==> config.mk <==
export PLATFORM = ihp-sg13g2
export DESIGN_NAME = iter_shifter16_flat
export DESIGN_NICKNAME = d
export VERILOG_FILES = /design/src/rtl/iter_shifter16_pkg.sv /design/src/rtl/iter_shifter16_if.sv /design/src/rtl/iter_shifter16_step.sv /design/src/rtl/iter_shifter16.sv /design/src/flat_wrapper.sv
export SDC_FILE = /design/constraint.sdc
export NUM_CORES = 1
export LEC_CHECK = 0
export BUFFER_PORTS_ARGS = -buffer_cell sg13g2_buf_2
export CORE_ASPECT_RATIO = 1.1
export CORE_UTILIZATION = 48
export CTS_CLUSTER_SIZE = 7
export DETAILED_ROUTE_END_ITERATION = 16
export PLACE_DENSITY = 0.77
export SLEW_MARGIN = 0
export SYNTH_ARGS = -nofsm -noshare
export SYNTH_HDL_FRONTEND = slang
export SYNTH_HIERARCHICAL = 1
export SYNTH_SLANG_ARGS = --single-unit
==> constraint.sdc <==
create_clock -name clk -period 0.9 [get_ports clk]
set_input_delay 0.09 -clock clk [delete_from_list [all_inputs] [get_ports clk]]
set_output_delay 0.09 -clock clk [all_outputs]
set_load 0.01 [all_outputs]
==> src/rtl/iter_shifter16_pkg.sv <==
// -----------------------------------------------------------------------------
// shifter_pkg
// Definitions shared by the iterative shifter and its single-step unit:
//   - mode encodings (3-bit, bit 1 is a don't-care for rotates and left shift)
//   - internal operation enum plus decoder from the raw mode field
//   - FSM state encoding
// No ports (package).
// -----------------------------------------------------------------------------
package shifter_pkg;

  // Canonical encodings. Rotates: mode[2]=1, mode[0] selects direction,
  // mode[1] ignored. Logical left: mode[2]=0, mode[0]=0, mode[1] ignored.
  localparam logic [2:0] MODE_ROL = 3'b100;
  localparam logic [2:0] MODE_ROR = 3'b101;
  localparam logic [2:0] MODE_LSH = 3'b000;
  localparam logic [2:0] MODE_SHR = 3'b001;
  localparam logic [2:0] MODE_SAR = 3'b011;

  typedef enum logic [2:0] {
    OP_ROL = 3'd0,
    OP_ROR = 3'd1,
    OP_LSH = 3'd2,
    OP_SHR = 3'd3,
    OP_SAR = 3'd4
  } op_e;

  typedef enum logic [1:0] {
    IDLE  = 2'b00,
    SHIFT = 2'b01,
    DONE  = 2'b10
  } state_e;

  // Collapse the don't-care bit so every one of the eight codes maps to an op.
  function automatic op_e decode_mode(input logic [2:0] m);
    op_e op;
    if (m[2]) begin
      op = m[0] ? OP_ROR : OP_ROL;
    end else if (!m[0]) begin
      op = OP_LSH;
    end else begin
      op = m[1] ? OP_SAR : OP_SHR;
    end
    return op;
  endfunction

endpackage

==> src/rtl/iter_shifter16_if.sv <==
// -----------------------------------------------------------------------------
// iter_shifter16_if
// Request/response bundle for the iterative shifter.
//   request : in_valid, in_ready, data_in[WIDTH], shift[SHW], mode[3]
//   response: out_valid, out_ready, data_out[WIDTH]
//   status  : busy
// Modports: master (requester/consumer side), slave (shifter side).
// -----------------------------------------------------------------------------
interface iter_shifter16_if #(
  parameter int WIDTH = 16,
  parameter int SHW   = $clog2(WIDTH)
);
  logic             in_valid;
  logic             in_ready;
  logic [WIDTH-1:0] data_in;
  logic [SHW-1:0]   shift;
  logic [2:0]       mode;
  logic             out_valid;
  logic             out_ready;
  logic [WIDTH-1:0] data_out;
  logic             busy;

  modport master (
    output in_valid, data_in, shift, mode, out_ready,
    input  in_ready, out_valid, data_out, busy
  );

  modport slave (
    input  in_valid, data_in, shift, mode, out_ready,
    output in_ready, out_valid, data_out, busy
  );
endinterface

==> src/rtl/iter_shifter16_step.sv <==
// -----------------------------------------------------------------------------
// shift_step
// Combinational one-position shift/rotate of a WIDTH-bit word.
// Ports:
//   data_i [WIDTH] in  : operand
//   mode_i [3]     in  : operation select (shifter_pkg encodings)
//   data_o [WIDTH] out : operand moved by one bit position
// -----------------------------------------------------------------------------
module shift_step
  import shifter_pkg::*;
#(
  parameter int WIDTH = 16
) (
  input  logic [WIDTH-1:0] data_i,
  input  logic [2:0]       mode_i,
  output logic [WIDTH-1:0] data_o
);

  always_comb begin
    data_o = data_i;
    case (decode_mode(mode_i))
      OP_ROL:  data_o = {data_i[WIDTH-2:0], data_i[WIDTH-1]};
      OP_ROR:  data_o = {data_i[0], data_i[WIDTH-1:1]};
      OP_LSH:  data_o = {data_i[WIDTH-2:0], 1'b0};
      OP_SHR:  data_o = {1'b0, data_i[WIDTH-1:1]};
      OP_SAR:  data_o = {data_i[WIDTH-1], data_i[WIDTH-1:1]};
      default: data_o = data_i;
    endcase
  end

endmodule

==> src/rtl/iter_shifter16.sv <==
// -----------------------------------------------------------------------------
// iter_shifter16
// Bit-serial shift/rotate engine. A request is captured into one shift
// register and moved one position per clock until the down-counter expires,
// then the result is offered on the response handshake. Results match the
// combinational 16-bit universal shifter for the same (data, shift, mode).
//
// Ports:
//   clk          in  : rising-edge clock
//   rst          in  : asynchronous active-high reset
//   bus (slave)      : in_valid/in_ready/data_in/shift/mode request,
//                      out_valid/out_ready/data_out response, busy status
//
// Build option ITER_SHIFTER16_RADIX4_EN: when defined, two positions are
// applied per cycle while the counter is >= 2 (second shift_step chained
// behind the first); results are unchanged, only latency shrinks.
//
// state | meaning
// ------+-----------------------------------------------------------
// IDLE  | waiting for a request, in_ready=1
// SHIFT | stepping the shift register, cnt = positions still to go
// DONE  | result presented with out_valid=1 until out_ready
// -----------------------------------------------------------------------------
module iter_shifter16
  import shifter_pkg::*;
#(
  parameter int WIDTH = 16,
  parameter int SHW   = $clog2(WIDTH)
) (
  input  logic clk,
  input  logic rst,
  iter_shifter16_if.slave bus
);

  state_e           state_q, state_d;
  logic [WIDTH-1:0] sreg_q, sreg_d;
  logic [SHW-1:0]   cnt_q, cnt_d;
  logic [2:0]       mode_q, mode_d;

  logic [WIDTH-1:0] step1;

  shift_step #(.WIDTH(WIDTH)) u_step0 (
    .data_i (sreg_q),
    .mode_i (mode_q),
    .data_o (step1)
  );

`ifdef ITER_SHIFTER16_RADIX4_EN
  logic [WIDTH-1:0] step2;

  shift_step #(.WIDTH(WIDTH)) u_step1 (
    .data_i (step1),
    .mode_i (mode_q),
    .data_o (step2)
  );
`endif

  always_comb begin
    state_d = state_q;
    sreg_d  = sreg_q;
    cnt_d   = cnt_q;
    mode_d  = mode_q;

    case (state_q)
      IDLE: begin
        if (bus.in_valid) begin
          sreg_d  = bus.data_in;
          cnt_d   = bus.shift;
          mode_d  = bus.mode;
          state_d = (bus.shift == '0) ? DONE : SHIFT;
        end
      end

      SHIFT: begin
        // cnt is never zero here: a zero shift goes straight to DONE.
`ifdef ITER_SHIFTER16_RADIX4_EN
        if (cnt_q >= SHW'(2)) begin
          sreg_d = step2;
          cnt_d  = cnt_q - SHW'(2);
        end else begin
          sreg_d = step1;
          cnt_d  = cnt_q - SHW'(1);
        end
        if (cnt_q <= SHW'(2)) begin
          state_d = DONE;
        end
`else
        sreg_d = step1;
        cnt_d  = cnt_q - SHW'(1);
        if (cnt_q == SHW'(1)) begin
          state_d = DONE;
        end
`endif
      end

      DONE: begin
        if (bus.out_ready) begin
          state_d = IDLE;
        end
      end

      default: begin
        state_d = IDLE;
      end
    endcase
  end

  always_ff @(posedge clk or posedge rst) begin
    if (rst) begin
      state_q <= IDLE;
      sreg_q  <= '0;
      cnt_q   <= '0;
      mode_q  <= '0;
    end else begin
      state_q <= state_d;
      sreg_q  <= sreg_d;
      cnt_q   <= cnt_d;
      mode_q  <= mode_d;
    end
  end

  assign bus.in_ready  = (state_q == IDLE);
  assign bus.out_valid = (state_q == DONE);
  assign bus.busy      = (state_q != IDLE);
  assign bus.data_out  = sreg_q;

endmodule

==> src/flat_wrapper.sv <==
// flat-port wrapper written by rule: the top's interface ports become plain ports
module iter_shifter16_flat import shifter_pkg::*;
#(
  parameter int WIDTH = 16,
  parameter int SHW   = $clog2(WIDTH)
)
  (clk, rst, bus_in_valid, bus_data_in, bus_shift, bus_mode, bus_out_ready, bus_in_ready, bus_out_valid, bus_data_out, bus_busy);
  iter_shifter16_if #(.WIDTH(WIDTH), .SHW(SHW)) bus_i ();
  input  logic clk;
  input  logic rst;
  input wire logic [$bits(bus_i.in_valid)-1:0] bus_in_valid;
  input wire logic [$bits(bus_i.data_in)-1:0] bus_data_in;
  input wire logic [$bits(bus_i.shift)-1:0] bus_shift;
  input wire logic [$bits(bus_i.mode)-1:0] bus_mode;
  input wire logic [$bits(bus_i.out_ready)-1:0] bus_out_ready;
  output wire logic [$bits(bus_i.in_ready)-1:0] bus_in_ready;
  output wire logic [$bits(bus_i.out_valid)-1:0] bus_out_valid;
  output wire logic [$bits(bus_i.data_out)-1:0] bus_data_out;
  output wire logic [$bits(bus_i.busy)-1:0] bus_busy;
  assign bus_i.in_valid = bus_in_valid;
  assign bus_i.data_in = bus_data_in;
  assign bus_i.shift = bus_shift;
  assign bus_i.mode = bus_mode;
  assign bus_i.out_ready = bus_out_ready;
  assign bus_in_ready = bus_i.in_ready;
  assign bus_out_valid = bus_i.out_valid;
  assign bus_data_out = bus_i.data_out;
  assign bus_busy = bus_i.busy;
  iter_shifter16 #(.WIDTH(WIDTH), .SHW(SHW)) u_core (.clk(clk), .rst(rst), .bus(bus_i));
endmodule
==> ihp-sg13g2_excerpts/config.mk <==
# Excerpt of ihp-sg13g2/config.mk
# The design's config.mk overrides what is set with ?=.
export DONT_USE_CELLS += \
sg13g2_lgcp_1 \
sg13g2_sighold \
sg13g2_slgcp_1 \
sg13g2_dfrbp_2
export IO_PLACER_V ?= Metal2
export IO_PLACER_H ?= Metal3
export CORE_MARGIN ?= 17.5
export PLACE_DENSITY ?= 0.65
export MIN_ROUTING_LAYER    ?= Metal2
export MAX_ROUTING_LAYER    ?= Metal5
==> ihp-sg13g2_excerpts/tech.lef <==
# Excerpt of ihp-sg13g2/lef/sg13g2_tech.lef
LAYER Metal1
  TYPE ROUTING ;
  DIRECTION HORIZONTAL ;
  PITCH 0.42 ;
  WIDTH 0.16 ;
END Metal1
LAYER Metal2
  TYPE ROUTING ;
  DIRECTION VERTICAL ;
  PITCH 0.48 ;
  WIDTH 0.20 ;
END Metal2
LAYER Metal3
  TYPE ROUTING ;
  DIRECTION HORIZONTAL ;
  PITCH 0.42 ;
  WIDTH 0.20 ;
END Metal3
LAYER Metal4
  TYPE ROUTING ;
  DIRECTION VERTICAL ;
  PITCH 0.48 ;
  WIDTH 0.20 ;
END Metal4
LAYER Metal5
  TYPE ROUTING ;
  DIRECTION HORIZONTAL ;
  PITCH 0.42 ;
  WIDTH 0.20 ;
END Metal5
# Excerpt of ihp-sg13g2/lef/sg13g2_stdcell.lef
SITE CoreSite
  CLASS CORE ;
  SIZE 0.48 BY 3.78 ;
END CoreSite
==> ihp-sg13g2_excerpts/setRC.tcl <==
# Excerpt of ihp-sg13g2/setRC.tcl
# kohm/um and pF/um, for estimates until the routed wires are extracted.
set_layer_rc -layer Metal2 -resistance 2.53519E-03 -capacitance 1.69121E-04
set_layer_rc -layer Metal3 -resistance 1.54329E-03 -capacitance 1.82832E-04
set_layer_rc -layer Metal4 -resistance 6.31424E-04 -capacitance 1.66454E-04
set_layer_rc -layer Metal5 -resistance 6.84051E-04 -capacitance 8.57431E-05
set_wire_rc -signal -resistance 2.07259E-03 -capacitance 1.73072E-04
set_wire_rc -clock -resistance 2.48603E-03 -capacitance 1.44812E-04
==> ihp-sg13g2_excerpts/cells.lib <==
/* Excerpt of the cell library that the flow read, with its values unchanged. Cells: for some kinds
   of gate, the type with the most total area after synthesis of run 1. Some cells of the worst
   setup path after synthesis of run 1 are included. Delay tables are given for some arcs of that
   path, cut to the rows and columns near its slews and loads. Where several tables fit an arc's
   edges, the slowest sets its delay; tables that set no delay on this path are left out. Further
   tables are examples, with their first few index points only. Other cells, attributes and tables
   are omitted. */
/* ihp-sg13g2/lib/sg13g2_stdcell_typ_1p20V_25C.lib */
library (sg13g2_stdcell_typ_1p20V_25C) {
  delay_model : table_lookup;
  capacitive_load_unit (1,pf);
  leakage_power_unit : "1pW";
  time_unit : "1ns";
  voltage_unit : "1V";
  nom_temperature : 25;
  nom_voltage : 1.2;
  operating_conditions (sg13g2_stdcell_typ_1p20V_25C) {
    process : 1;
    temperature : 25;
    voltage : 1.2;
  }
  power_lut_template (POWER_7x7ds1) {
    variable_1 : input_transition_time;
    variable_2 : total_output_net_capacitance;
  }
  lu_table_template (TIMING_DELAY_7x7ds1) {
    variable_1 : input_net_transition;
    variable_2 : total_output_net_capacitance;
  }
  power_lut_template (passive_POWER_7x1ds1) {
    variable_1 : input_transition_time;
  }
  cell (sg13g2_buf_16) {
    area : 45.36;
    cell_leakage_power : 1385.39;
    pin (X) {
      direction : "output";
      function : "A";
      max_capacitance : 4.8;
    }
    pin (A) {
      direction : "input";
      capacitance : 0.0170499;
      rise_capacitance : 0.0173358;
      fall_capacitance : 0.016764;
    }
  }
  cell (sg13g2_buf_8) {
    area : 23.5872;
    pin (X) {
      direction : "output";
      function : "A";
      max_capacitance : 2.4;
      timing () {
        related_pin : "A";
        timing_sense : positive_unate;
        timing_type : combinational;
        cell_rise (TIMING_DELAY_7x7ds1) {
          index_1 ("0.0966, 0.174, 0.3294, 0.6408");
          index_2 ("0.001, 0.1872");
          values ( \
            "0.0936785, 0.167695", \
            "0.118276, 0.194256", \
            "0.153844, 0.234287", \
            "0.202884, 0.292883" \
          );
        }
        cell_fall (TIMING_DELAY_7x7ds1) {
          index_1 ("0.0186, 0.0966");
          index_2 ("0.001, 0.1872");
          values ( \
            "0.0630408, 0.128584", \
            "0.100198, 0.166951" \
          );
        }
      }
    }
    pin (A) {
      direction : "input";
      capacitance : 0.00856578;
      rise_capacitance : 0.00870885;
      fall_capacitance : 0.00842272;
    }
  }
  cell (sg13g2_dfrbpq_1) {
    area : 48.9888;
    cell_leakage_power : 510.516;
    pin (Q) {
      direction : "output";
      function : "IQ";
      max_capacitance : 0.3;
      timing () {
        related_pin : "CLK";
        timing_sense : non_unate;
        timing_type : rising_edge;
        cell_fall (TIMING_DELAY_7x7ds1) {
          index_1 ("0.0186, 0.0966");
          index_2 ("0.001, 0.0234");
          values ( \
            "0.154285, 0.209118", \
            "0.191894, 0.246853" \
          );
        }
      }
    }
    pin (CLK) {
      direction : "input";
      capacitance : 0.00276968;
      rise_capacitance : 0.00296935;
      fall_capacitance : 0.00253673;
      internal_power () {
        rise_power (passive_POWER_7x1ds1) {
          index_1 ("0.0186, 0.0966, 0.174");
          values ( \
            "0.0110468, 0.0106605, 0.0106869" \
          );
        }
      }
    }
    pin (D) {
      direction : "input";
      capacitance : 0.00141962;
      rise_capacitance : 0.00140953;
      fall_capacitance : 0.00142972;
    }
    pin (RESET_B) {
      direction : "input";
      capacitance : 0.00508666;
      rise_capacitance : 0.00509659;
      fall_capacitance : 0.00507838;
    }
    ff (IQ,IQN) {
      clear : "RESET_B'";
      clocked_on : "CLK";
      next_state : "D";
    }
  }
  cell (sg13g2_mux2_1) {
    area : 18.144;
    cell_leakage_power : 246.339;
    pin (X) {
      direction : "output";
      function : "(!S*A0)+(S*A1)";
      max_capacitance : 0.3;
      timing () {
        related_pin : "S";
        timing_sense : negative_unate;
        timing_type : combinational;
        when : "(A0 * !A1)";
        cell_fall (TIMING_DELAY_7x7ds1) {
          index_1 ("0.0186, 0.0966, 0.174");
          index_2 ("0.001, 0.0234");
          values ( \
            "0.138607, 0.204684", \
            "0.171992, 0.237997", \
            "0.193266, 0.259153" \
          );
        }
      }
      internal_power () {
        related_pin : "S";
        rise_power (POWER_7x7ds1) {
          index_1 ("0.0186, 0.0966");
          index_2 ("0.001, 0.0234, 0.039");
          values ( \
            "0.00907677, 0.00945737, 0.00948487", \
            "0.00898543, 0.00934673, 0.00940513" \
          );
        }
      }
    }
    pin (A0) {
      direction : "input";
      capacitance : 0.00278055;
      rise_capacitance : 0.00282301;
      fall_capacitance : 0.00273808;
    }
    pin (A1) {
      direction : "input";
      capacitance : 0.00288461;
      rise_capacitance : 0.0029269;
      fall_capacitance : 0.00284232;
    }
    pin (S) {
      direction : "input";
      capacitance : 0.00505031;
      rise_capacitance : 0.00509659;
      fall_capacitance : 0.00500403;
    }
  }
  cell (sg13g2_nor2b_1) {
    area : 9.072;
    cell_leakage_power : 130.258;
    pin (Y) {
      direction : "output";
      function : "!(A+!B_N)";
      max_capacitance : 0.3;
    }
    pin (A) {
      direction : "input";
      capacitance : 0.00292348;
      rise_capacitance : 0.00299738;
      fall_capacitance : 0.00284958;
    }
    pin (B_N) {
      direction : "input";
      capacitance : 0.00226593;
      rise_capacitance : 0.00229613;
      fall_capacitance : 0.00223574;
    }
  }
  cell (sg13g2_o21ai_1) {
    area : 9.072;
    cell_leakage_power : 126.64;
    pin (Y) {
      direction : "output";
      function : "!((A1+A2)*B1)";
      max_capacitance : 0.3;
      timing () {
        related_pin : "A1";
        timing_sense : negative_unate;
        timing_type : combinational;
        cell_rise (TIMING_DELAY_7x7ds1) {
          index_1 ("0.0186, 0.0966, 0.174");
          index_2 ("0.001, 0.0234");
          values ( \
            "0.0668415, 0.223627", \
            "0.0953483, 0.256032", \
            "0.113884, 0.283765" \
          );
        }
      }
    }
    pin (A1) {
      direction : "input";
      capacitance : 0.00337155;
      rise_capacitance : 0.00346418;
      fall_capacitance : 0.00327892;
    }
    pin (A2) {
      direction : "input";
      capacitance : 0.0033406;
      rise_capacitance : 0.00352754;
      fall_capacitance : 0.00315366;
    }
    pin (B1) {
      direction : "input";
      capacitance : 0.00320963;
      rise_capacitance : 0.00329962;
      fall_capacitance : 0.00311964;
    }
  }
}
# Word level (Yosys, flattened, before mapping)
# Index checks and enable logic that the tools add are counted.
# Widths: inputs -> output; s select.
dict set report classes {
  n_mux 14
  addsub 1
  n_eq_ne 13
  n_reduce_logical 10
}
# operator count
set ops {}
lappend ops {{$pmux 16 s5} 1}
lappend ops {{$pmux 16 s2} 1}
lappend ops {{$mux 16} 1}
lappend ops {{$mux 3} 3}
lappend ops {{$mux 2} 4}
lappend ops {{$pmux 4 s2} 1}
lappend ops {{$eq 3x2->1 const B} 2}
lappend ops {{$ne 2x2->1 const B} 3}
lappend ops {{$ne 6x6->1 const B} 1}
lappend ops {{$pmux 2 s3} 1}
lappend ops {{$reduce_and 3->1} 2}
lappend ops {{$ne 5x5->1 const B} 1}
lappend ops {{$eq 4x1->1 const B} 1}
lappend ops {{$logic_not 4->1} 1}
lappend ops {{$mux 4} 1}
lappend ops {{$reduce_and 2->1} 2}
lappend ops {{$reduce_and 4->1} 1}
lappend ops {{$reduce_bool 2->1} 2}
lappend ops {{$sub 4x1->4 const B} 1}
lappend ops {{$eq 3x1->1 const B} 1}
lappend ops {{$eq 3x3->1 const B} 1}
lappend ops {{$logic_not 3->1} 1}
lappend ops {{$eq 2x1->1 const B} 1}
lappend ops {{$eq 2x2->1 const B} 1}
lappend ops {{3 further kinds} 3}
dict set report word_totals {
  register_bits 25
  wordCells 43
  inputBits 27
  out_inout_bits 19
}

# Logic depth before layout (Yosys ltp)
# Gate-level depths: netlist of run 1.
dict set report depth {
  word_depth 6
  ltp_mapped 6
  ltp_nobuf 5
}

# Cells and area by module
# Netlist of run 1, hierarchy kept.
# module seq_area_each_um2 cells_per_inst n_inst area_each_um2
set modules_own_cells {}
lappend modules_own_cells {iter_shifter16 1224.7 107 1 2324.1}
lappend modules_own_cells {shift_step 0.0 23 1 419.1}

# Worst setup path before layout of run 1
# Ideal clock, no wire load.
dict set report synth_path {
  path_type {flip-flop to flip-flop}
  from {register u_core.state_q[0]}
  to {register u_core.sreg_q[15], in the netlist u_core/bus.data_out[15]}
  required_time_ns 0.778
  path_stages_with_launch 5
  n_path_buf 2
  setup_time_ns 0.122
  t_arrival_ns 0.767
  path_slack_ns 0.011
  synth_period_minus_slack_ns 0.889
  path_cell_list {dfrbpq_1 > buf_8 > o21ai_1 > buf_8 > mux2_1}
}
dict set report synth_via {
  elab_chain_len 3
  elab_cells_between_ends 8
  classes_between {eq/ne (4); mux (1); reduce/logical (3)}
}
# element line
set synth_lines {}
lappend synth_lines {{start: declaration} iter_shifter16.sv:35} ;# state_e state_q, state_d;
lappend synth_lines {{start signal: assignment} iter_shifter16.sv:115} ;# state_q <= state_d;
lappend synth_lines {{$eq 2x1->1 or $logic_not 2->1 (tied branches)} iter_shifter16.sv:64} ;# case (state_q)
lappend synth_lines {{$ne 5x5->1 (no source line), or another cell as far along} -}
lappend synth_lines {{$reduce_and 4->1 (no source line)} -}
lappend synth_lines {{end signal: assignment} iter_shifter16.sv:116} ;# sreg_q <= sreg_d;
lappend synth_lines {{end: declaration} iter_shifter16.sv:36} ;# logic [WIDTH-1:0] sreg_q, sreg_d;
# Parallel ways exist; a longest one is shown, timed or not.
# A chain may end at the register's enable or synchronous reset.

# Worst setup path after layout of run 1
dict set report layout_path {
  from {register u_core.state_q[0]}
  to {register u_core.sreg_q[5], in the netlist u_core/bus.data_out[5]}
}
dict set report layout_via {
  elab_chain_len 3
  elab_cells_between_ends 7
  classes_between {eq/ne (3); mux (1); reduce/logical (3)}
}
# element line
set layout_lines {}
lappend layout_lines {{$eq 2x1->1 or $logic_not 2->1 (tied branches)} iter_shifter16.sv:64}
lappend layout_lines {{$ne 6x6->1 (no source line), or another cell as far along} -}
lappend layout_lines {{$reduce_and 3->1 (no source line)} -}
# Parallel ways exist; a longest one is shown, timed or not.

# Cells and area after synthesis of run 1, for the excerpt's cell types
# cell count total_area_um2
set synth_cells_by_type {}
lappend synth_cells_by_type {dfrbpq_1 25 1224.7}
lappend synth_cells_by_type {mux2_1 41 743.9}
lappend synth_cells_by_type {buf_16 2 90.7}
lappend synth_cells_by_type {buf_8 3 70.8}
lappend synth_cells_by_type {nor2b_1 7 63.5}
lappend synth_cells_by_type {o21ai_1 7 63.5}
lappend synth_cells_by_type {{other types (16)} 45 486.1}
lappend synth_cells_by_type {total 130 2743.2}

# Worst setup path after synthesis of run 1, arc by arc
# Ideal clock, no wire load.
dict set report synth_path_start {
  path_type {flip-flop to flip-flop}
  launch_clk_at_ns 0.0000
}
# cell pins edges input_transition_ns load_cap_pF arc_delay_ns t_out_ns
set synth_path_arcs {}
lappend synth_path_arcs {dfrbpq_1 {CLK to Q} {rise to fall} 0.0000 0.0136 0.1760 0.1760}
lappend synth_path_arcs {buf_8 {A to X} {fall to fall} 0.0505 0.0272 0.0875 0.2636}
lappend synth_path_arcs {o21ai_1 {A1 to Y} {fall to rise} 0.0268 0.0198 0.2014 0.4650}
lappend synth_path_arcs {buf_8 {A to X} {rise to rise} 0.2270 0.0489 0.1504 0.6154}
lappend synth_path_arcs {mux2_1 {S to X} {rise to fall} 0.0461 0.0014 0.1516 0.7670}
dict set report synth_capture {
  t_arrival_ns 0.7670
  required_time_ns 0.7779
  path_slack_ns 0.0109
}

==> results of run 1 <==
[worst min path at each step]
stage | end | start
2_1_floorplan | u_core/mode_q[0]$_DFFE_PP0P_ | bus_mode[0]
3_5_place_dp | u_core/mode_q[1]$_DFFE_PP0P_ | bus_mode[1]
4_1_cts | u_core/mode_q[1]$_DFFE_PP0P_ | bus_mode[1]
6_report | u_core/mode_q[1]$_DFFE_PP0P_ | bus_mode[1]
5_1_grt | u_core/mode_q[1]$_DFFE_PP0P_ | bus_mode[1]
3_3_place_gp | u_core/mode_q[2]$_DFFE_PP0P_ | bus_mode[2]
[flip-flops by register name, summed over array words and instances, names as in the netlist]
name                 count
u_core/bus.data_out     16
u_core/cnt_q             4
u_core/mode_q            3
u_core/state_q           2
[layer usage]
metal | global-route usage | vias up | part of all wire
Metal1 | - | 623 | -
Metal2 | 0.173 | 542 | 0.58
Metal3 | 0.0923 | 16 | 0.41
Metal4 | 0 | 0 | 0.011
Metal5 | 0 | - | 0
[cell type report]
| type | instances | area, sq um | share of cell area |
|---|---|---|---|
| Inverter | 4 | 21.8 | 0.00652 |
| Clock inverter | 3 | 16.3 | 0.00489 |
| Clock buffer | 5 | 72.6 | 0.0217 |
| Timing Repair Buffer | 68 | 680 | 0.204 |
| Multi-Input combinational cell | 94 | 1320 | 0.395 |
| Sequential cell | 25 | 1230 | 0.368 |
[synth_stat cells, drive strengths merged]
library cell	number	share of area
nand2b	2	0.0066
mux2	49	0.33
nand3	1	0.0033
nand2	4	0.012
nand4	1	0.0040
and2	1	0.0033
nor2b	7	0.023
nor3	1	0.0033
buf	7	0.067
nor4	2	0.0079
a21oi	4	0.013
o21ai	7	0.023
dfrbpq	25	0.45
nor2	8	0.021
or2	2	0.0079
a22oi	5	0.020
inv	4	0.0079
[cell families after synthesis]
logic type,share of synthesized area
muxes,0.329
DFF,0.446
AOI/OAI and AO/OA,0.0562
buffers and inverters,0.0754
and+or+nand+nor,0.0926
[what timing repair did]
action / CTS / global route
pin swaps: 0 / 1
resized for setup: 1 / 10
setup endpoints to repair: 17 / 18
setup buffers: 2 / 1
[per-stage QoR]
stage               instances  power [W]  area [sq um]
floorplan                 130    0.00506          2740
global placement          188    0.00562          3180
detailed placement        188    0.00576          3180
CTS                       198    0.00626          3290
global route              199    0.00674          3340
finish                    199    0.00638          3340
[critical path: cells and delay by family (launching register included)]
| family | cells | cell delay [ns] |
|---|---|---|
| compound gates | 1 | 0.16 |
| buf+inv | 2 | 0.22 |
| flops | 1 | 0.21 |
| mux | 1 | 0.16 |
[report_power, final]
| part | internal (W) | switching (W) |
|---|---|---|
| Clock | 0.000216 | 0.000253 |
| Sequential | 0.00234 | 0.000370 |
| Combinational | 0.00205 | 0.00114 |
==> flow_metrics.tcl, run 1 <==
set metrics [dict create \
    yosys_warnings 5 \
    drc 0 \
    status "finished clean" \
    p_per_area_nw_per_um2 1910 \
    rows 20 \
    ys_seq_area_frac 0.446 \
    r2r_cells 4 \
    worstMarginPinSlew_ns 0.185 \
    cts_htree_levels 2 \
    cap_violations 0 \
    crit_arrival_ns 0.95 \
    hold_path_depth 2 \
    synth_area_sq_um 2740 \
    layout-drive-gt1-share 0.377 \
    path_max_fanout 6 \
    dr.pass1.iters 4 \
    taps 0 \
    grt_remaining_overflow 0 \
    fin_nets 225 \
    nFillCells 283 \
    peakVddDrop_mv 12.3 \
    die_h_um 114 \
    slowest_delay_ns 0.21 \
    finalHoldViolations 0 \
    start_kind "register" \
    wl_metal3_mm 2.22 \
    syn_to_final_growth_pct 21.8 \
    crit_slowest_cell "dfrbpq_2" \
    final_max_slew_viol_count 0 \
    routed_wirelength_mm 5.40 \
    cts.path.max_buffers 2 \
    viasPerCell 5.93 \
    cp-end-kind "register" \
    vias 1181 \
    ys_seq_elements 25 \
    crit_required_ns 0.99 \
    rsz0062_at_grt "false" \
    cts.hold.buffers_added 0 \
    die-width_um 107 \
    cts_made_buffers 5 \
    final_util 0.618 \
    leakage_nw 153 \
    layout_common_cells "buf_2, mux2_1, dfrbpq_1" \
    grt_pass1_vias 1251 \
    core_sq_um 5410 \
    fin_ws_ns 0.0357 \
    die-area_sq_um 12200 \
    crit_path_start "u_core/state_q[0]$_DFFE_PP0P_" \
    antenna_found_initial 0 \
    hpwl_mm 4.35 \
    grt_max_degree 9 \
    holdWs_ns 0.0814 \
    hp-class "primary input to register" \
    grt_use_total 0.0639 \
    n_antenna_cell 0 \
    synth_fp_nets 157 \
    synth_cell_types 22 \
    r2r_end "u_core/bus.data_out[5]$_DFFE_PP0P_" \
    clock-sinks 25 \
    fmax_mhz 1160 \
    insertion_delay_ns 0.20 \
    post-place-ws_ns -0.0169 \
    r2r-start "u_core/state_q[0]$_DFFE_PP0P_" \
    setup_tns_ns 0 \
    tritoncts "done" \
    setup_viol 0 \
    grt_pass1_wl_mm 8.39 \
    wl_metal2_mm 3.11 \
    io_buffers 45 \
    crit_type "register to register" \
    slew-limit-headroom 0.926 \
    critPathCapture "u_core/bus.data_out[5]$_DFFE_PP0P_" \
    wire_per_inst_um 27.1 \
    drtIter0Drc 61 \
    cp_cell_sequence "o21ai_1 -> buf_8 -> buf_2 -> mux2_1" \
    synth_area_per_cell_sq_um 21.1 \
    rrSetupSlack_ns 0.04 \
    period_share 0.960 \
    synthCells 130 \
    drv_fanout 0 \
    layout_commonest_cell "buf_2" \
    period_needed_ns 0.864 \
    path_clk_slew_ns 0.05 \
    routed-wl-metal4_um 60 \
    ant_nets 0 \
    cts_root_buffer "buf_4" \
    ioPinCount 46 \
    finClkSkew_ns 0.00727 \
    initial_core_util 0.507 \
    finalWeightedCongestion 0.530 \
]
Note: power is estimated with default switching activity, not from simulation.
==> run 2: changes to the inputs <==
--- a/config.mk
+++ b/config.mk
@@ -11,6 +11,7 @@
 export CTS_CLUSTER_SIZE = 7
 export DETAILED_ROUTE_END_ITERATION = 16
 export PLACE_DENSITY = 0.77
+export SKIP_CTS_REPAIR_TIMING = 1
 export SLEW_MARGIN = 0
 export SYNTH_ARGS = -nofsm -noshare
 export SYNTH_HDL_FRONTEND = slang
==> constraint.sdc (replaced) <==
create_clock -name clk -period 0.9 [get_ports clk]
set_input_delay 0.09 -clock clk [delete_from_list [all_inputs] [get_ports clk]]
set_output_delay 0.09 -clock clk [all_outputs]
set_load 0.1 [all_outputs]
==> flow_metrics.tcl, run 2 (synthesized netlist as in run 1, its figures left out) <==
set metrics [dict create \
    die_h_um 114 \
    rows 20 \
    cts_root_buffer "buf_4" \
    finalWeightedCongestion 0.522 \
    nFillCells 287 \
    cts.path.max_buffers 2 \
    grt_pass1_vias 1233 \
    ant_nets 0 \
    period_needed_ns 0.899 \
    io_buffers 45 \
    path_clk_slew_ns 0.05 \
    worstMarginPinSlew_ns 0.241 \
    layout_common_cells "buf_2, mux2_1, dfrbpq_2" \
    layout_commonest_cell "buf_2" \
    holdWs_ns 0.0817 \
    status "finished clean" \
    wl_metal2_mm 2.98 \
    clock-sinks 25 \
    largest_register_ffs 16 \
    cts_made_buffers 5 \
    taps 0 \
    drtIter0Drc 97 \
    grt_remaining_overflow 0 \
    grt_max_degree 9 \
    ioPinCount 46 \
    routed_wirelength_mm 5.42 \
    crit_arrival_ns 0.98 \
    grt_pass1_wl_mm 8.29 \
    peakVddDrop_mv 12.5 \
    antenna_found_initial 0 \
    p_sw_frac 0.402 \
    path_max_fanout 8 \
    crit_required_ns 0.98 \
    die-width_um 107 \
    p_per_area_nw_per_um2 2310 \
    power_frac_comb 0.571 \
    wl_metal3_mm 2.31 \
    finClkSkew_ns 0.00433 \
    grt_use_total 0.0625 \
    power_switching_w 0.00308 \
    slew-limit-headroom 0.904 \
    routed-wl-metal4_um 131 \
    syn_to_final_growth_pct 20.9 \
    wire_per_inst_um 28.5 \
    drv_fanout 0 \
    initial_core_util 0.507 \
    power_frac_seq 0.367 \
    n_antenna_cell 0 \
    leakage_nw 154 \
    crit_type "register to register" \
    viasPerCell 6.03 \
    intPower_w 0.00458 \
    finalHoldViolations 0 \
    setup_viol 0 \
    cp-end-kind "register" \
    clkPwrFrac 0.061 \
    hp-class "primary input to register" \
    fin_nets 216 \
    cap_violations 0 \
    insertion_delay_ns 0.19 \
    vias 1146 \
    cp_cell_sequence "o21ai_1 -> buf_4 -> mux2_1" \
    drc 0 \
    slowest_delay_ns 0.22 \
    hpwl_mm 4.18 \
    setup_tns_ns 0 \
    start_kind "register" \
    tritoncts "done" \
    cts_htree_levels 2 \
    dr.pass1.iters 4 \
    crit_slowest_cell "dfrbpq_2" \
    final_max_slew_viol_count 0 \
    core_sq_um 5410 \
    die-area_sq_um 12200 \
    layout-drive-gt1-share 0.474 \
    rsz0062_at_grt "true" \
    fmax_mhz 1110 \
    period_share 0.999 \
]
[run 2: cell count changes in the layout (fill, tap and decap cells not counted), moves of 2 or more]
cell	change
buf_1	-5
buf_2	-7
buf_4	+5
buf_8	-2
dfrbpq_1	-17
dfrbpq_2	+17
inv_1	-2
[run 2: power by group through the flow]
stage          clock network [W]  registers, W  logic, W
2_1_floorplan                  0       0.00392   0.00257
3_5_place_dp                   0       0.00281   0.00424
4_1_cts                 0.000478       0.00280   0.00425
6_report                0.000469       0.00281   0.00437
3_3_place_gp                   0       0.00278   0.00414
5_1_grt                 0.000524       0.00288   0.00461
[run 2: layout make-up]
type	count	area, sq um	share of cell area
Clock buffer	5	72.6	0.0219
Sequential cell	25	1260	0.380
Inverter	4	36.3	0.0109
Clock inverter	3	16.3	0.00492
Multi-Input combinational cell	94	1330	0.400
Timing Repair Buffer	59	606	0.183
[run 2: final timing paths]
path                                               startpoint                                 end  slack (ns)  depth (start not counted)
worst min-delay path                              bus_mode[2]        u_core/mode_q[2]$_DFFE_PP0P_        0.08                          2
worst min register to register  u_core/state_q[1]$_DFFE_PP0P_         u_core/cnt_q[2]$_DFFE_PP0P_        0.32                          1
worst max register to register  u_core/state_q[0]$_DFFE_PP0P_  u_core/bus.data_out[5]$_DFFE_PP0P_       0.001                          3
min in group asynchronous                                 rst  u_core/bus.data_out[9]$_DFFE_PP0P_        0.20                          2
max in group asynchronous                                 rst  u_core/bus.data_out[8]$_DFFE_PP0P_        0.39                          3
worst max-delay path            u_core/state_q[0]$_DFFE_PP0P_  u_core/bus.data_out[5]$_DFFE_PP0P_       0.001                          3
[run 2: per-layer routing]
layer   track usage  share of wire
Metal5            0              0
Metal4            0          0.024
Metal3       0.0981           0.43
Metal2        0.159           0.55
[run 2: worst max-delay path, delay by kind of cell, from the launching register on]
| family | cells | cell delay (ns) |
|---|---|---|
| flip-flops | 1 | 0.22 |
| buffers and inverters | 1 | 0.20 |
| AO/OA/AOI/OAI | 1 | 0.19 |
| multiplexers | 1 | 0.18 |
[run 2: metrics by stage]
step | utilization | cell area (sq um) | total power (W) | setup WS (ns) | instances
finish | 0.613 | 3320 | 0.00766 | 0.000980 | 190
global route | 0.613 | 3320 | 0.00802 | -0.0458 | 190
CTS | 0.600 | 3250 | 0.00752 | -0.0225 | 190
detailed placement | 0.584 | 3160 | 0.00705 | 0.00654 | 182
floorplan | - | 2790 | 0.00649 | -0.0575 | 130
global placement | 0.584 | 3160 | 0.00692 | 0.0395 | 182
==> run 3: changes to the inputs <==
--- a/config.mk
+++ b/config.mk
@@ -6,7 +6,6 @@
 export NUM_CORES = 1
 export LEC_CHECK = 0
 export BUFFER_PORTS_ARGS = -buffer_cell sg13g2_buf_2
-export CORE_ASPECT_RATIO = 1.1
 export CORE_UTILIZATION = 48
 export CTS_CLUSTER_SIZE = 7
 export DETAILED_ROUTE_END_ITERATION = 16
==> flow_metrics.tcl, run 3 (synthesized netlist as in run 1, its figures left out) <==
set metrics [dict create \
    critPathCapture "u_core/bus.data_out[14]$_DFFE_PP0P_" \
    design_area_sq_um 3330 \
    cts_htree_levels 2 \
    nFillCells 282 \
    grt_use_total 0.0611 \
    drv_fanout 0 \
    layout_commonest_cell "buf_2" \
    tritoncts "done" \
    final_util 0.620 \
    ff_latch_area_sq_um 1260 \
    worstHoldStart "bus_mode[2]" \
    p_per_area_nw_per_um2 2310 \
    initial_core_util 0.510 \
    final_max_slew_viol_count 0 \
    slew-limit-headroom 0.913 \
    cts_root_buffer "buf_4" \
    r2r-start "u_core/mode_q[0]$_DFFE_PP0P_" \
    r2r_cells 4 \
    drc 0 \
    largest_register_ffs 16 \
    path_clk_slew_ns 0.05 \
    hold_path_depth 2 \
    syn_to_final_growth_pct 21.5 \
    multi_input_area_sq_um 1320 \
    taps 0 \
    ioPinCount 46 \
    routed_wirelength_mm 5.48 \
    path_max_fanout 8 \
    die_h_um 111 \
    fmax_mhz 1160 \
    fin_nets 218 \
    die-width_um 111 \
    cp_cell_sequence "buf_4 -> mux2_1 -> mux2_1 -> mux2_1" \
    placed_cell_area_sq_um 3140 \
    crit_required_ns 0.98 \
    insertion_delay_ns 0.20 \
    worstMarginPinSlew_ns 0.219 \
    crit_slowest_cell "dfrbpq_2" \
    wl_metal2_mm 2.90 \
    cp_common_cell "mux2_1" \
    cts_made_buffers 5 \
    io_buffers 45 \
    finalHoldViolations 0 \
    grt_pass1_vias 1204 \
    slowest_delay_ns 0.21 \
    hp-class "primary input to register" \
    grt_remaining_overflow 0 \
    rsz0062_at_grt "true" \
    status "finished clean" \
    grt_max_degree 9 \
    setup_viol 0 \
    die-area_sq_um 12200 \
    viasPerCell 6.12 \
    crit_path_start "u_core/mode_q[0]$_DFFE_PP0P_" \
    start_kind "register" \
    cts.path.max_buffers 2 \
    layout-drive-gt1-share 0.490 \
    place_inst 182 \
    fin_cells 192 \
    n_antenna_cell 0 \
    total_power_w 0.00768 \
    clock-sinks 25 \
    rrSetupSlack_ns 0.04 \
    rows 19 \
    peakVddDrop_mv 12.6 \
    routed-wl-metal4_um 199 \
    drtIter0Drc 45 \
    antenna_found_initial 0 \
    crit_arrival_ns 0.95 \
    ant_nets 0 \
    finClkSkew_ns 0.00469 \
    leakage_nw 152 \
    layout_common_cells "buf_2, mux2_1, dfrbpq_2" \
    grt_pass1_wl_mm 8.10 \
    hpwl_mm 4.27 \
    period_share 0.958 \
    dr.pass1.iters 5 \
    period_needed_ns 0.862 \
    r2r_end "u_core/bus.data_out[14]$_DFFE_PP0P_" \
    wl_metal3_mm 2.38 \
    vias 1175 \
    crit_type "register to register" \
    cap_violations 0 \
    finalWeightedCongestion 0.523 \
    cp-end-kind "register" \
    wire_per_inst_um 28.5 \
    core_sq_um 5380 \
]
[run 3: metal layers]
metal   vias to the layer above  GRT usage  share of wire
Metal3                       38     0.0965           0.43
Metal4                        0          0          0.036
Metal2                      529      0.155           0.53
Metal5                        -          0              0
Metal1                      608          -              -
[run 3: critical path: cells and delay by family, from the launching register on]
kind,cells,cell delay (ns)
mux,3,0.42
buf+inv,1,0.12
flops,1,0.21
[run 3: how the worst min path moves through the flow]
| stage | end |
|---|---|
| 6_report | u_core/mode_q[2]$_DFFE_PP0P_ |
| 5_1_grt | u_core/mode_q[2]$_DFFE_PP0P_ |
| 4_1_cts | u_core/mode_q[2]$_DFFE_PP0P_ |
| 3_5_place_dp | u_core/mode_q[2]$_DFFE_PP0P_ |
| 3_3_place_gp | u_core/mode_q[2]$_DFFE_PP0P_ |
| 2_1_floorplan | u_core/mode_q[0]$_DFFE_PP0P_ |
[run 3: area by class of cell]
class	instances	share of cell area
clock buffers	5	0.0218
clock inverters	3	0.00490
inverters	4	0.0109
multi-input cells	94	0.396
flip-flops and latches	25	0.378
repair buffers	61	0.188
[run 3: where the power goes]
part,total [W],internal [W],switching (W)
Clock,0.000467,0.000216,0.000251
Sequential,0.00279,0.00241,0.000375
Combinational,0.00443,0.00199,0.00244
[run 3: through the flow]
| step | hold slack (ns) | worst slack, ns | TNS [ns] |
|---|---|---|---|
| 2_1_floorplan | 0.221 | -0.0575 | -0.237 |
| 3_3_place_gp | 0.284 | 0.0302 | 0 |
| 3_5_place_dp | 0.288 | -0.00745 | -0.00835 |
| 4_1_cts | 0.0771 | -0.0296 | -0.212 |
| 5_1_grt | 0.0712 | -0.0182 | -0.101 |
| 6_report | 0.0850 | 0.0376 | 0 |
